==> src/rtl/weight_buf_pingpong.sv <==
// Ping-pong weight buffer: a loader fills the shadow bank element by element while readers fetch full kernel rows from the active bank.
// Read latency 1 cycle, or 2 with WEIGHT_BUF_OUTREG_EN defined. Loader backpressure: wr_ready is high only while a fill is in progress.
module weight_buf_pingpong #(
    parameter int DATA_WIDTH   = 8,
    parameter int IN_CHANNELS  = 3,
    parameter int OUT_CHANNELS = 4,
    parameter int KERNEL_SIZE  = 1,
    localparam int ROW_ELEMS   = IN_CHANNELS * KERNEL_SIZE * KERNEL_SIZE,
    localparam int ROW_W       = DATA_WIDTH * ROW_ELEMS,
    localparam int AW          = (OUT_CHANNELS > 1) ? $clog2(OUT_CHANNELS) : 1,
    localparam int LW          = (ROW_ELEMS > 1) ? $clog2(ROW_ELEMS) : 1
) (
    input  logic                  clk,
    input  logic                  rst_n,
    input  logic                  load_start,
    input  logic                  wr_valid,
    input  logic [DATA_WIDTH-1:0] wr_data,
    output logic                  wr_ready,
    output logic                  load_done,
    output logic                  shadow_full,
    input  logic                  swap,
    output logic                  active_bank,
    input  logic                  rd_en,
    input  logic [AW-1:0]         rd_addr,
    output logic [ROW_W-1:0]      rd_data,
    output logic                  rd_valid
);

    typedef enum logic [1:0] {
        IDLE = 2'd0,
        LOAD = 2'd1,
        FULL = 2'd2
    } state_t;

    state_t          state_q, state_d;
    logic [AW-1:0]   row_cnt_q;
    logic [LW-1:0]   lane_cnt_q;
    logic            active_bank_q;
    logic            load_done_q;
    logic            wr_fire;
    logic            last_elem;
    logic            swap_fire;
    logic            addr_ok;

    logic [ROW_W-1:0] mem [2][OUT_CHANNELS];

    // A restart pulse owns its cycle: any element offered alongside it is dropped.
    assign wr_fire   = wr_valid && (state_q == LOAD) && !load_start;
    assign last_elem = (row_cnt_q == AW'(OUT_CHANNELS - 1)) && (lane_cnt_q == LW'(ROW_ELEMS - 1));
    assign swap_fire = swap && (state_q == FULL);

    assign wr_ready    = (state_q == LOAD);
    assign shadow_full = (state_q == FULL);
    assign active_bank = active_bank_q;
    assign load_done   = load_done_q;

    always_comb begin
        state_d = state_q;
        case (state_q)
            IDLE: state_d = IDLE;
            LOAD: if (wr_fire && last_elem) state_d = FULL;
            FULL: if (swap) state_d = IDLE;
            default: state_d = IDLE;
        endcase
        // Swap in FULL still toggles the bank this edge, so the new fill lands in the freshly retired bank.
        if (load_start) state_d = LOAD;
    end

    always_ff @(posedge clk or negedge rst_n) begin
        if (!rst_n) begin
            state_q       <= IDLE;
            row_cnt_q     <= '0;
            lane_cnt_q    <= '0;
            active_bank_q <= 1'b0;
            load_done_q   <= 1'b0;
        end else begin
            state_q     <= state_d;
            load_done_q <= wr_fire && last_elem;
            if (swap_fire) active_bank_q <= ~active_bank_q;
            if (load_start) begin
                row_cnt_q  <= '0;
                lane_cnt_q <= '0;
            end else if (wr_fire) begin
                if (lane_cnt_q == LW'(ROW_ELEMS - 1)) begin
                    lane_cnt_q <= '0;
                    row_cnt_q  <= last_elem ? '0 : row_cnt_q + 1'b1;
                end else begin
                    lane_cnt_q <= lane_cnt_q + 1'b1;
                end
            end
        end
    end

    // Storage is deliberately left unreset; only the shadow bank is ever written.
    always_ff @(posedge clk) begin
        if (wr_fire) begin
            for (int j = 0; j < ROW_ELEMS; j++) begin
                if (lane_cnt_q == LW'(j))
                    mem[~active_bank_q][row_cnt_q][j*DATA_WIDTH +: DATA_WIDTH] <= wr_data;
            end
        end
    end

    generate
        if ((1 << AW) > OUT_CHANNELS) begin : g_addr_chk
            assign addr_ok = ({1'b0, rd_addr} < (AW+1)'(OUT_CHANNELS));
        end else begin : g_addr_full
            assign addr_ok = 1'b1;
        end
    endgenerate

    logic [ROW_W-1:0] rd_data_q;
    logic             rd_valid_q;

    // Bank select uses the pre-edge active_bank, so a read coinciding with a swap sees the old bank.
    always_ff @(posedge clk or negedge rst_n) begin
        if (!rst_n) begin
            rd_valid_q <= 1'b0;
            rd_data_q  <= '0;
        end else begin
            rd_valid_q <= rd_en;
            rd_data_q  <= (rd_en && addr_ok) ? mem[active_bank_q][rd_addr] : '0;
        end
    end

`ifdef WEIGHT_BUF_OUTREG_EN
    logic [ROW_W-1:0] rd_data_q2;
    logic             rd_valid_q2;

    always_ff @(posedge clk or negedge rst_n) begin
        if (!rst_n) begin
            rd_valid_q2 <= 1'b0;
            rd_data_q2  <= '0;
        end else begin
            rd_valid_q2 <= rd_valid_q;
            rd_data_q2  <= rd_data_q;
        end
    end

    assign rd_data  = rd_data_q2;
    assign rd_valid = rd_valid_q2;
`else
    assign rd_data  = rd_data_q;
    assign rd_valid = rd_valid_q;
`endif

endmodule

==> config.mk <==
export PLATFORM = asap7
export DESIGN_NAME = weight_buf_pingpong
export DESIGN_NICKNAME = d
export VERILOG_FILES = /design/src/rtl/weight_buf_pingpong.sv
export SDC_FILE = /design/constraint.sdc
export NUM_CORES = 1
export LEC_CHECK = 0
export BUFFER_PORTS_ARGS = -buffer_cell BUFx2_ASAP7_75t_R
export CORE_UTILIZATION = 56
export CORNER = BC
export DETAILED_ROUTE_END_ITERATION = 6
export GPL_TIMING_DRIVEN = 0
export PLACE_DENSITY = 0.8
export SETUP_SLACK_MARGIN = 2.0
export SLEW_MARGIN = 20
export SYNTH_ARGS = -nofsm -noshare
export SYNTH_HDL_FRONTEND = slang
export SYNTH_SLANG_ARGS = --single-unit
export TNS_END_PERCENT = 100
==> constraint.sdc <==
# times in ps, capacitances in fF
create_clock -name clk -period 210 [get_ports clk]
set_clock_uncertainty 20 [all_clocks]
set_input_delay 10.5 -clock clk [delete_from_list [all_inputs] [get_ports clk]]
set_output_delay 10.5 -clock clk [all_outputs]
set_load 3 [all_outputs]
**Yosys cells after proc, flatten, opt, wreduce, memory -nomap -nowiden**

Memory sizes are Yosys's and may differ from the RTL's.
Index checks and enable logic that the tools add are counted.

- Bits in registers: 33
- Memory bits (writable): 192
- Input port bits: 16
- Word-level logic and storage cells: 449
- Memories kept: 1

- $add $sub $neg: 2
- Order comparisons: 3
- Equal/unequal tests: 7
- Muxes and demuxes: 222
- Bitwise operators: 195
- Reduce and logical (&&, ||, !) cells: 12

Memory list:

| memory | words | width | read ports | clocked after memory_dff | wr ports | line | text |
|---|---|---|---|---|---|---|---|
| mem | 2 | 96 | 1 | 0 | 1 | 45 | `logic [ROW_W-1:0] mem [2][OUT_CHANNELS];` |

Operators by type and width:

| kind | count |
|---|---|
| 2-to-1 mux 96 bit | 3 |
| 2-to-1 mux 1 bit | 198 |
| OR 1 bit | 192 |
| demux 24 bit (select 2 bit) | 3 |
| 2-to-1 mux 24 bit | 4 |
| binary-select mux 24 bit (select 2 bit) | 1 |
| 2-to-1 mux 2 bit | 10 |
| 2-to-1 mux 16 bit | 1 |
| 2-to-1 mux 8 bit | 1 |
| equality test 2 bit, second input constant | 3 |
| greater-or-equal comparator 3 bit, second input constant | 2 |
| logical AND 1 bit | 6 |
| != test 3 x 2 -> 1 bit, second input constant | 2 |
| inverter 2 -> 3 bit | 2 |
| adder 2 x 1 -> 2 bit, second input constant | 2 |
| equality test 2 x 1 -> 1 bit, second input constant | 2 |
| case mux 2 bit (2 select lines) | 1 |
| AND reduction 2 bit | 2 |
| nonzero test 2 bit | 2 |
| < comparator 3 x 1 -> 1 bit, second input constant | 1 |
| zero test 2 bit | 1 |
| zero test 1 bit | 1 |
| inverter 1 bit | 1 |

**Logic depth before layout (Yosys ltp)**

Gate-level depths: netlist (run 1).

- Word-level depth: 8
- Gate-level depth with buffers: 7
- Gate-level depth less buffers: 4

**Least setup slack after synthesis (run 1)**

No wires, ideal clock.

- Path kind: flip-flop to flip-flop
- Start: register state_q[0]
- End: memory mem[0][57] (netlist name)
- Library setup time: 15.1 ps
- Arrival time: 178.9 ps
- Data required time: 174.9 ps
- Setup slack: -4.0 ps
- Stages on the path, launching flop included: 6
- Clock period less this slack: 214.0 ps
- Path through: DFFASRHQNx1 -> INVx1 -> AND5x2 -> BUFx3 -> AND5x2 -> OA21x2

- Word-level cells in the longest chain between the ends: 7

RTL lines:

| element | line | text |
|---|---|---|
| start, declared | 35 | `state_t state_q, state_d;` |
| start signal, assigned | 77 | `state_q <= state_d;` |
| equality test 2 x 1 -> 1 bit (*) | 48 | `assign wr_fire = wr_valid && (state_q == LOAD) && !load_start;` |
| logical AND 1 bit (*) (2 in series) | 48 |  |
| 2-to-1 mux 1 bit | 96 | `if (wr_fire) begin` |
| 2-to-1 mux 96 bit (implied by the code) | 99 | `mem[~active_bank_q][row_cnt_q][j*DATA_WIDTH +: DATA_WIDTH] <= wr_data;` |
| OR 1 bit (no source line) | n/a |  |
| OR 1 bit (no source line) (*) | n/a |  |
| end, declared | 45 |  |

Mark *: on every way between the ends. The rest lies on a longest branch, timed or not.

**Worst setup path in the final report (run 1)**

- Start: register active_bank_q (netlist: active_bank)
- End: memory mem[0][68] (netlist name)

- Word-level cells in the longest chain between the ends: 1

RTL lines:

| element | line | text |
|---|---|---|
| start, declared | 38 | `logic active_bank_q;` |
| start signal, assigned | 79 | `if (swap_fire) active_bank_q <= ~active_bank_q;` |
| inverter 1 bit | 99 |  |

Every way passes these cells.

==> results of run 1 <==
registers in the layout, summed over array words and instances (netlist names):
| signal | flops |
|---|---|
| rd_valid | 1 |
| state_q | 2 |
| lane_cnt_q | 2 |
| active_bank | 1 |
| mem | 192 |
| row_cnt_q | 2 |
| load_done | 1 |
| rd_data | 24 |
how the worst max path moves through the flow:
stage / slack, ps / cells after the start / endpoint
floorplan: 0.4 / 5 / mem[0][25]
global placement: -26 / 5 / mem[0][29]
detailed placement: -27 / 5 / mem[0][31]
CTS: -6 / 5 / active_bank
global route: -10 / 7 / mem[0][32]
finish: -9 / 7 / mem[0][68]
worst max-delay path: stages (launching register included):
cell and delay (ps):
DFFASRHQNx1 43, BUFx6f 18, BUFx6f 16, BUFx12f 14, OR3x2 35, BUFx6f 19
OR4x1 28, OA21x2 14
through the flow:
step	area [um2]	power (mW)	hold slack, ps	cells
final	189.9	3.688	-0.4489	1651
after global routing	189.9	3.751	2.123	1651
after CTS	182.9	3.632	0.1265	1620
after detailed placement	166.0	2.309	-2.022	1476
after global placement	166.0	2.302	-1.692	1476
after floorplan	159.3	2.210	-26.40	1311
final cells by class:
class                      instances  area [um2]
tap                              122       3.558
timing repair buffer             169       14.26
sequential                       225       68.50
buffer                           106       12.87
clock inverter                     2     0.08748
tie                               33       1.443
multi-input combinational        741       73.53
clock buffer                      46       6.386
inverter                         207       9.273
fill                            1347       85.80
power by group:
part / internal, mW / switching, mW
Combinational: 0.260 / 0.303
Sequential: 1.72 / 0.0809
Clock: 0.735 / 0.590
placed cells by master (no fill, tap or decap), types with 3 or more instances in the layout:
cell,n
AND4x1,82
AOI21x1,14
BUFx4f,18
OR3x1,55
OR3x2,9
AO21x1,138
OA21x2,89
NAND2x2,3
AND3x4,5
OAI21x1,13
AND2x4,6
BUFx8,24
BUFx6f,45
NOR2x2,4
AND3x1,38
DFFHQNx1,192
BUFx3,33
OR4x1,74
NAND2x1,126
BUFx4,4
INVx1,201
TIEHIx1,33
INVx2,5
AND2x2,25
DFFASRHQNx1,33
BUFx12f,15
OA211x2,48
AND5x2,6
BUFx2,181
routing by layer:
metal	wire length, um	vias to the layer above
M3	2113	1341
M2	1388	6810
M5	106	0
M7	0	-
M4	810	115
M1	-	4767
M6	0	0
kinds of logic after synthesis:
logic type	after synthesis	synth area share [%]
AOI/OAI and AO/OA	303	19.04
xor gates and xnor gates	1	0.1016
buffers and inverters	313	10.96
DFF	225	43.39
other	1	0.02771
and+or+nand+nor	436	26.48
repair_timing:
action,in CTS,in global routing
endpoints found under the setup margin,220,204
pin swaps,11,59
setup buffers,13,15
gates resized for setup,99,116
hold buffers,80,1
gates cloned,3,15
endpoints found under the hold margin,258,1
==> qor.txt, run 1 <==
CP arrival - 269 ps
Worst slew margin - 62.27%
clk root buf - BUFx4
1st-iter DRT viols - 263
total of max-cap violations - 0
grt ovf - 0
vias in the first global route - 11.23k
hold slack - -0.4489 ps
register bit total from synthesis - 225
share of flip-flops with an asynchronous set or reset - 14.67%
final hold vios - 3
CTS tree - built
clock buffer depth - 3
total core area - 275.7 um2
CTS buffer count - 26
cell taking the most area after synthesis - DFFHQNx1
CP Data Required Time - 260 ps
Final Setup Violations - 94
Synth Flop Type - DFFHQNx1
most frequent cell after synthesis - INVx1
global placer's final weighted congestion - 0.6306
Crit Path Class - register to register
largest cells by area after synthesis - DFFHQNx1, DFFASRHQNx1, AO21x1, NAND2x1, OA21x2
drt total wl - 4418 um
Distinct cells, synth - 30
Mean Syn Cell Area - 0.1234 um2
# DRC - 0
Peak Freq - 4.572 GHz
Final HPWL DP - 2848 um
Initial Util - 57.26%
num rows - 61
setup TNS - -433.8 ps
largest net degree at the start of global routing - 34
Top Usage Layer GRT - M2
via count - 13.03k
Die Ht - 18.79 um
via density per instance - 7.894
IO Pins - 45
maximum VDD drop - 6389 uV
Yosys Warn Count - 1
clock slew at reported path FFs - 12 ps
Antenna Cells - 0
worst-skew pair later-pin latency - 75 ps
cells on worst reg2reg path - 7
Setup crit end kind - register
worst slew pin tran - 120.7 ps
final core occ - 68.88%
Crit. Startpoint - active_bank
R2R Path End - mem[0][68]
IO Port Bufs - 43
reg-to-reg setup timing slack - -9 ps
hold crit path type - input pin to asynchronous set/reset pin
Global Route Usage Sum - 14.35%
P&R area growth vs syn - 20.30%
failing checks - negative hold slack, negative setup slack
antenna viol nets, final - 0
outcome - finished with violations
M2 GRT Util - 33.53%
fraction of layout cells with a size suffix above 1 - 34.53%
total count of max-transition violations in the final report - 0
grt M3 use - 29.72%
post-route clock period utilization - 104.2%
final worst setup slack - -8.731 ps
PD cells - 19420 mW/mm2
routed len/inst - 2.676 um
RSZ-0062 raised after global routing - true
crit path max fanout - 6
top-area cell type share of the netlist area - 35.47%
H-tree depth - 1
mapped cell area - 157.9 um2
Worst Setup Start Kind - register
register area share after synthesis - 43.39%
Die ar. - 353.0 um2
Synth top cells by count - INVx1, DFFHQNx1, AO21x1
fin nets - 1525
DRT Pass-1 Iters - 4
post-synthesis cell count - 1279
Crit Reg-Reg Startpoint - active_bank
M4 Usage GRT - 4.479%
CTS sink cnt - 225
Final Critical Period - 218.7 ps
Die Span X - 18.79 um
first-pass GRT wire length - 6242 um
P_leak - 135.1 nW
dpl ws - -26.84 ps
Note: power is estimated with default switching activity, not from simulation.
==> run 2, diff against run 1 <==
CORE_UTILIZATION = 60   (was 56)
PLACE_DENSITY = 0.82   (was 0.8)
clock period = 265 ps   (was 210 ps; I/O delays follow)
==> run 2 against run 1 <==
Compared with the run above: the run now ends clean; register-to-register slack improved by 22 ps; largest power group unchanged; die area shrank 6.0%; sequential power shrank 21%; critical path depth down 2; highest routed layer unchanged; critical path type is now register to output pin; clock power fell by 11%; combinational power shrank 28%; cell count fell by 2.1%; sequential cell count did not move; sequential share of layout area up 1.9 points; global-route usage increased by 0.32 points; utilization is 1.3 points higher.
==> qor.txt, run 2 (same netlist as run 1, synthesis figures left out) <==
outcome - finished clean
grt ovf - 0 (unchanged)
total of max-cap violations - 0 (unchanged)
CTS tree - built
Worst slew margin - 73.97% (+12 points)
# DRC - 0 (unchanged)
hold slack - 1.287 ps (+1.735 ps)
Final HPWL DP - 2803 um (-1.6%)
leading cell type in the layout, fill and taps excluded - BUFx2
Initial Util - 61.37% (+4.1 points)
vias in the first global route - 10.96k (-2.4%)
P&R area growth vs syn - 14.28%
largest net degree at the start of global routing - 26 (-24%)
slowest CP cell - DFFASRHQNx1
Final Critical Period - 255.5 ps
post-route clock period utilization - 96.42%
grt M3 use - 29.76% (+0.034 points)
Setup crit end kind - output pin
global placer's final weighted congestion - 0.6348 (+0.67%)
Global Route Usage Sum - 14.67% (+0.32 points)
Placed Instances - 1472 (-0.27%)
setup TNS - 0 ps (+433.8 ps)
fin nets - 1494 (-2.0%)
PD cells - 16720 mW/mm2 (-14%)
final core occ - 70.14% (+1.3 points)
crit-path most repeated cell - BUFx6f
commonest non-fill, non-tap cells in the layout - BUFx2, INVx1, DFFHQNx1, AO21x1, NAND2x1
CP max stage delay - 43 ps (about the same)
DRT Pass-1 Iters - 4 (unchanged)
final worst setup slack - 9.480 ps (+18.21 ps)
Final Setup Violations - 0 (-100%)
worst slew pin tran - 83.31 ps (-37.43 ps)
M4 Usage GRT - 4.635% (+0.16 points)
fin cells - 1616 (-2.1%)
routed len/inst - 2.527 um (-5.6%)
Final Power - 3.016 mW (-18%)
H-tree depth - 1 (unchanged)
total core area - 257.2 um2 (-6.7%)
Finished Cell Area - 180.4 um2 (-5.0%)
M2 GRT Util - 34.85% (+1.3 points)
Crit Path Class - register to output pin
clock slew at reported path FFs - 14 ps (+2 ps)
crit path max fanout - 10 (+4)
CTS buffer count - 26 (unchanged)
via density per instance - 7.771 (-1.6%)
Antenna Cells - 0 (unchanged)
Die Ht - 18.22 um (-3.0%)
hold crit path type - input pin to asynchronous set/reset pin
dpl ws - 29.24 ps (+56.08 ps)
final hold vios - 0 (-3)
P_leak - 119.1 nW (-12%)
Peak Freq - 3.914 GHz
fraction of layout cells with a size suffix above 1 - 31.71% (-2.8 points)
1st-iter DRT viols - 273 (+3.8%)
drt total wl - 4084 um (-7.6%)
Die Span X - 18.22 um (-3.0%)
IO Port Bufs - 43 (unchanged)
worst-skew pair later-pin latency - 75 ps (about the same)
Top Usage Layer GRT - M2
dpl cell area - 165.8 um2 (-0.12%)
CTS sink cnt - 225 (unchanged)
max FFs per register - 192 (unchanged)
clk root buf - BUFx4
Worst Setup Start Kind - register
Die ar. - 332.0 um2 (-6.0%)
delay-heaviest family, CP - buffers and inverters
RSZ-0062 raised after global routing - false
CP Data Required Time - 232 ps (-29 ps)
CP arrival - 222 ps (-47 ps)
worst-path cell chain - BUFx6f -> INVx1 -> BUFx6f -> BUFx4f -> BUFx2
IO Pins - 45 (unchanged)
maximum VDD drop - 8935 uV (+40%)
first-pass GRT wire length - 6065 um (-2.8%)
Biggest register - mem
clock buffer depth - 3 (unchanged)
antenna viol nets, final - 0 (unchanged)
via count - 12.56k (-3.6%)
CP Buf/Inv Count - 5 (+1)
total count of max-transition violations in the final report - 0 (unchanged)
num rows - 59 (-3.3%)
run 2: changes by cell type in the layout (fill, tap and decap cells not counted), moves of 5 or more:
cell,previous run,this run
BUFx2,181,227
BUFx6f,45,3
BUFx12f,15,0
BUFx3,33,18
BUFx4f,18,4
OR3x1,55,63
OR3x2,9,1
AND2x2,25,31
AND2x4,6,0
AND3x4,5,0
BUFx8,24,29
run 2: what timing repair did:
item                       4_1_cts  5_1_grt
setup buffers                    0        0
setup endpoints to repair        0        1
gates resized for setup          0        2
hold buffers                    96        0
hold endpoints to repair       255        0
run 2: cell type report:
cell class	count	area, um2
buffer	106	8.296
clock buffer	43	7.115
clock inverter	5	0.3791
fill	1340	76.81
inverter	207	9.083
multi-input combinational	740	72.01
sequential	225	68.50
tap	118	3.441
tie	33	1.443
timing repair buffer	139	10.13
run 2: worst min-delay path, cell delays in order:
cell and delay [ps]:
BUFx2 10, BUFx2 11, BUFx2 11, BUFx2 12, BUFx2 11, BUFx2 11, BUFx2 11, BUFx2 22
run 2: routing by layer:
layer / part of all wire [%] / routed length, um
M2: 33 / 1343
M7: 0 / 0
M5: 2.4 / 100
M3: 47 / 1926
M6: 0 / 0
M4: 17 / 714
run 2: final timing paths:
path                            slack [ps]  cells past startpoint         from             to
worst max register to register          14                      6   state_q[1]     mem[0][31]
max in group asynchronous              160                      9        rst_n     rd_data[3]
worst max-delay path                     9                      5  active_bank    active_bank
min in group clk                         5                      8     wr_valid  lane_cnt_q[1]
worst min register to register          15                      1   mem[0][40]     mem[0][40]
worst min-delay path                     1                      8        rst_n   row_cnt_q[0]
run 2: where the power goes:
| group | leakage, nW | total (mW) | switching [mW] | internal (mW) |
|---|---|---|---|---|
| clock | 6.44 | 1.19 | 0.488 | 0.698 |
| sequential | 34.2 | 1.43 | 0.0665 | 1.36 |
| combinational | 78.5 | 0.403 | 0.226 | 0.177 |
| total | 119 | 3.02 | 0.780 | 2.24 |
==> run 3, diff against run 2 <==
CORE_UTILIZATION = 56   (was 60)
PLACE_DENSITY = 0.8   (was 0.82)
clock period = 230 ps   (was 265 ps; I/O delays follow)
==> run 3 against run 2 <==
Compared with the run above: sequential cell count unchanged; clock power up 6%; design area down 0.24%; via count down 0.31%; cell count down 0.31%; power up 12%; register-to-register slack worse by 8 ps; combinational power up 15%; wire length up 1.5%; die area up 6.3%; first-iteration DRC count up 2.2%; worst setup slack worse by 4.2 ps.
==> qor.txt, run 3 (same netlist as run 1, synthesis figures left out) <==
PD cells - 18720 mW/mm2 (+12%)
global placer's final weighted congestion - 0.6342 (about the same)
clock buffer depth - 3 (unchanged)
total of max-cap violations - 0 (unchanged)
Antenna Cells - 0 (unchanged)
IO Pins - 45 (unchanged)
dpl ws - -7.195 ps (-36.43 ps)
clock slew at reported path FFs - 12 ps (-2 ps)
Biggest register - mem
crit path max fanout - 10 (unchanged)
worst-skew pair later-pin latency - 74 ps (-2 ps)
total count of max-transition violations in the final report - 0 (unchanged)
grt M3 use - 28.45% (-1.3 points)
hold crit path type - input pin to register
1st-iter DRT viols - 279 (+2.2%)
hold slack - 2.657 ps (+1.371 ps)
worst slew pin tran - 106.4 ps (+23.08 ps)
IO Port Bufs - 43 (unchanged)
Final Power - 3.370 mW (+12%)
P&R area growth vs syn - 14.00%
Worst slew margin - 66.75% (-7.2 points)
DR WL M4 - 731 um (+2.4%)
outcome - finished clean
post-route clock period utilization - 97.69%
max FFs per register - 192 (unchanged)
Final HPWL DP - 2836 um (+1.2%)
via count - 12.52k (-0.31%)
Final Critical Period - 224.7 ps
slowest CP cell - DFFASRHQNx1
CTS tree - built
routed wl M3 - 1975 um (+2.5%)
M2 WL - 1371 um (+2.1%)
Die ar. - 353.0 um2 (+6.3%)
maximum VDD drop - 5614 uV (-37%)
setup TNS - 0 ps (unchanged)
Reg area - 68.50 um2 (unchanged)
RSZ-0062 raised after global routing - true
num rows - 61 (+3.4%)
H-tree depth - 1 (unchanged)
CTS buffer count - 26 (unchanged)
drt total wl - 4147 um (+1.5%)
footprint of the multi-input gates - 72.16 um2 (+0.20%)
fin cells - 1611 (-0.31%)
Setup crit end kind - register
CP arrival - 269 ps (+47 ps)
Peak Freq - 4.450 GHz
fraction of layout cells with a size suffix above 1 - 31.70% (about the same)
Die Span X - 18.79 um (+3.1%)
Worst Setup Start Kind - register
Global Route Usage Sum - 14.10% (-0.57 points)
leading cell type in the layout, fill and taps excluded - BUFx2
Initial Util - 57.26% (-4.1 points)
M2 GRT Util - 33.77% (-1.1 points)
final worst setup slack - 5.302 ps (-4.178 ps)
clk root buf - BUFx4
Die Ht - 18.79 um (+3.1%)
P_leak - 119.2 nW (about the same)
CP max stage delay - 56 ps (+13 ps)
# DRC - 0 (unchanged)
CTS sink cnt - 225 (unchanged)
first-pass GRT wire length - 6134 um (+1.1%)
M4 Usage GRT - 4.795% (+0.16 points)
Crit Path Class - register to register
delay-heaviest family, CP - simple AND/OR/NAND/NOR gates
CP Data Required Time - 274 ps (+42 ps)
total core area - 275.7 um2 (+7.2%)
fin nets - 1489 (-0.33%)
Top Usage Layer GRT - M2
antenna viol nets, final - 0 (unchanged)
Placed Instances - 1476 (+0.27%)
via density per instance - 7.771 (about the same)
commonest non-fill, non-tap cells in the layout - BUFx2, INVx1, DFFHQNx1, AO21x1, NAND2x1
Fillers - 1429 (+6.6%)
vias in the first global route - 10.99k (+0.34%)
routed len/inst - 2.574 um (+1.9%)
grt ovf - 0 (unchanged)
Final Setup Violations - 0 (unchanged)
largest net degree at the start of global routing - 30 (+15%)
CP Buf/Inv Count - 1 (-4)
final hold vios - 0 (unchanged)
worst-path cell chain - NAND2x1 -> OR5x1 -> BUFx3 -> NOR2x2 -> OA21x2
DRT Pass-1 Iters - 4 (unchanged)
-- run 3: final timing paths --
check	depth (start not counted)	from	endpoint	slack, ps
setup / recovery	5	lane_cnt_q[0]	mem[0][28]	5
hold / removal	8	wr_valid	lane_cnt_q[1]	3
setup reg to reg	5	lane_cnt_q[0]	mem[0][28]	5
hold reg to reg	1	mem[0][24]	mem[0][24]	15
max in group asynchronous	10	rst_n	rd_data[2]	110
min in group asynchronous	9	rst_n	load_done	9
-- run 3: timing repair --
| item | CTS | global route |
|---|---|---|
| resized for setup | 12 | 10 |
| hold endpoints to repair | 255 | 0 |
| endpoints found under the setup margin | 47 | 68 |
| hold buffers | 86 | 0 |
| pin swaps | 0 | 1 |
| setup buffers | 3 | 3 |
-- run 3: layout make-up --
type	count	area share, %
tie	33	0.8021
clock buffer	43	3.703
buffer	105	4.707
sequential	225	38.06
inverter	207	5.088
tap	122	1.977
clock inverter	1	0.02431
timing repair buffer	135	5.542
multi-input combinational	740	40.10
-- run 3: report_power, final --
group	switching, mW	total [mW]	leakage, nW	internal [mW]
combinational	0.261	0.463	79.3	0.202
clock	0.538	1.26	5.68	0.725
sequential	0.0751	1.64	34.2	1.57
-- run 3: per-layer routing --
layer  vias up  part of all wire [%]
M4          99                    18
M2        6614                    33
M7           -                     0
M1        4687                     -
M6           0                     0
M3        1117                    48
M5           2                   1.6
-- run 3: worst reg2reg max path, stage delays in order, from the launching register on --
cell,delay (ps)
DFFASRHQNx1,56
NAND2x1,11
OR5x1,46
BUFx3,32
NOR2x2,27
OA21x2,23
-- run 3: metrics by stage --
step	utilization (%)	cell area (um2)
4_1_cts	65.15	179.6
2_1_floorplan	-	159.3
3_5_place_dp	60.19	166.0
5_1_grt	65.27	180.0
3_3_place_gp	60.19	166.0
6_report	65.27	180.0
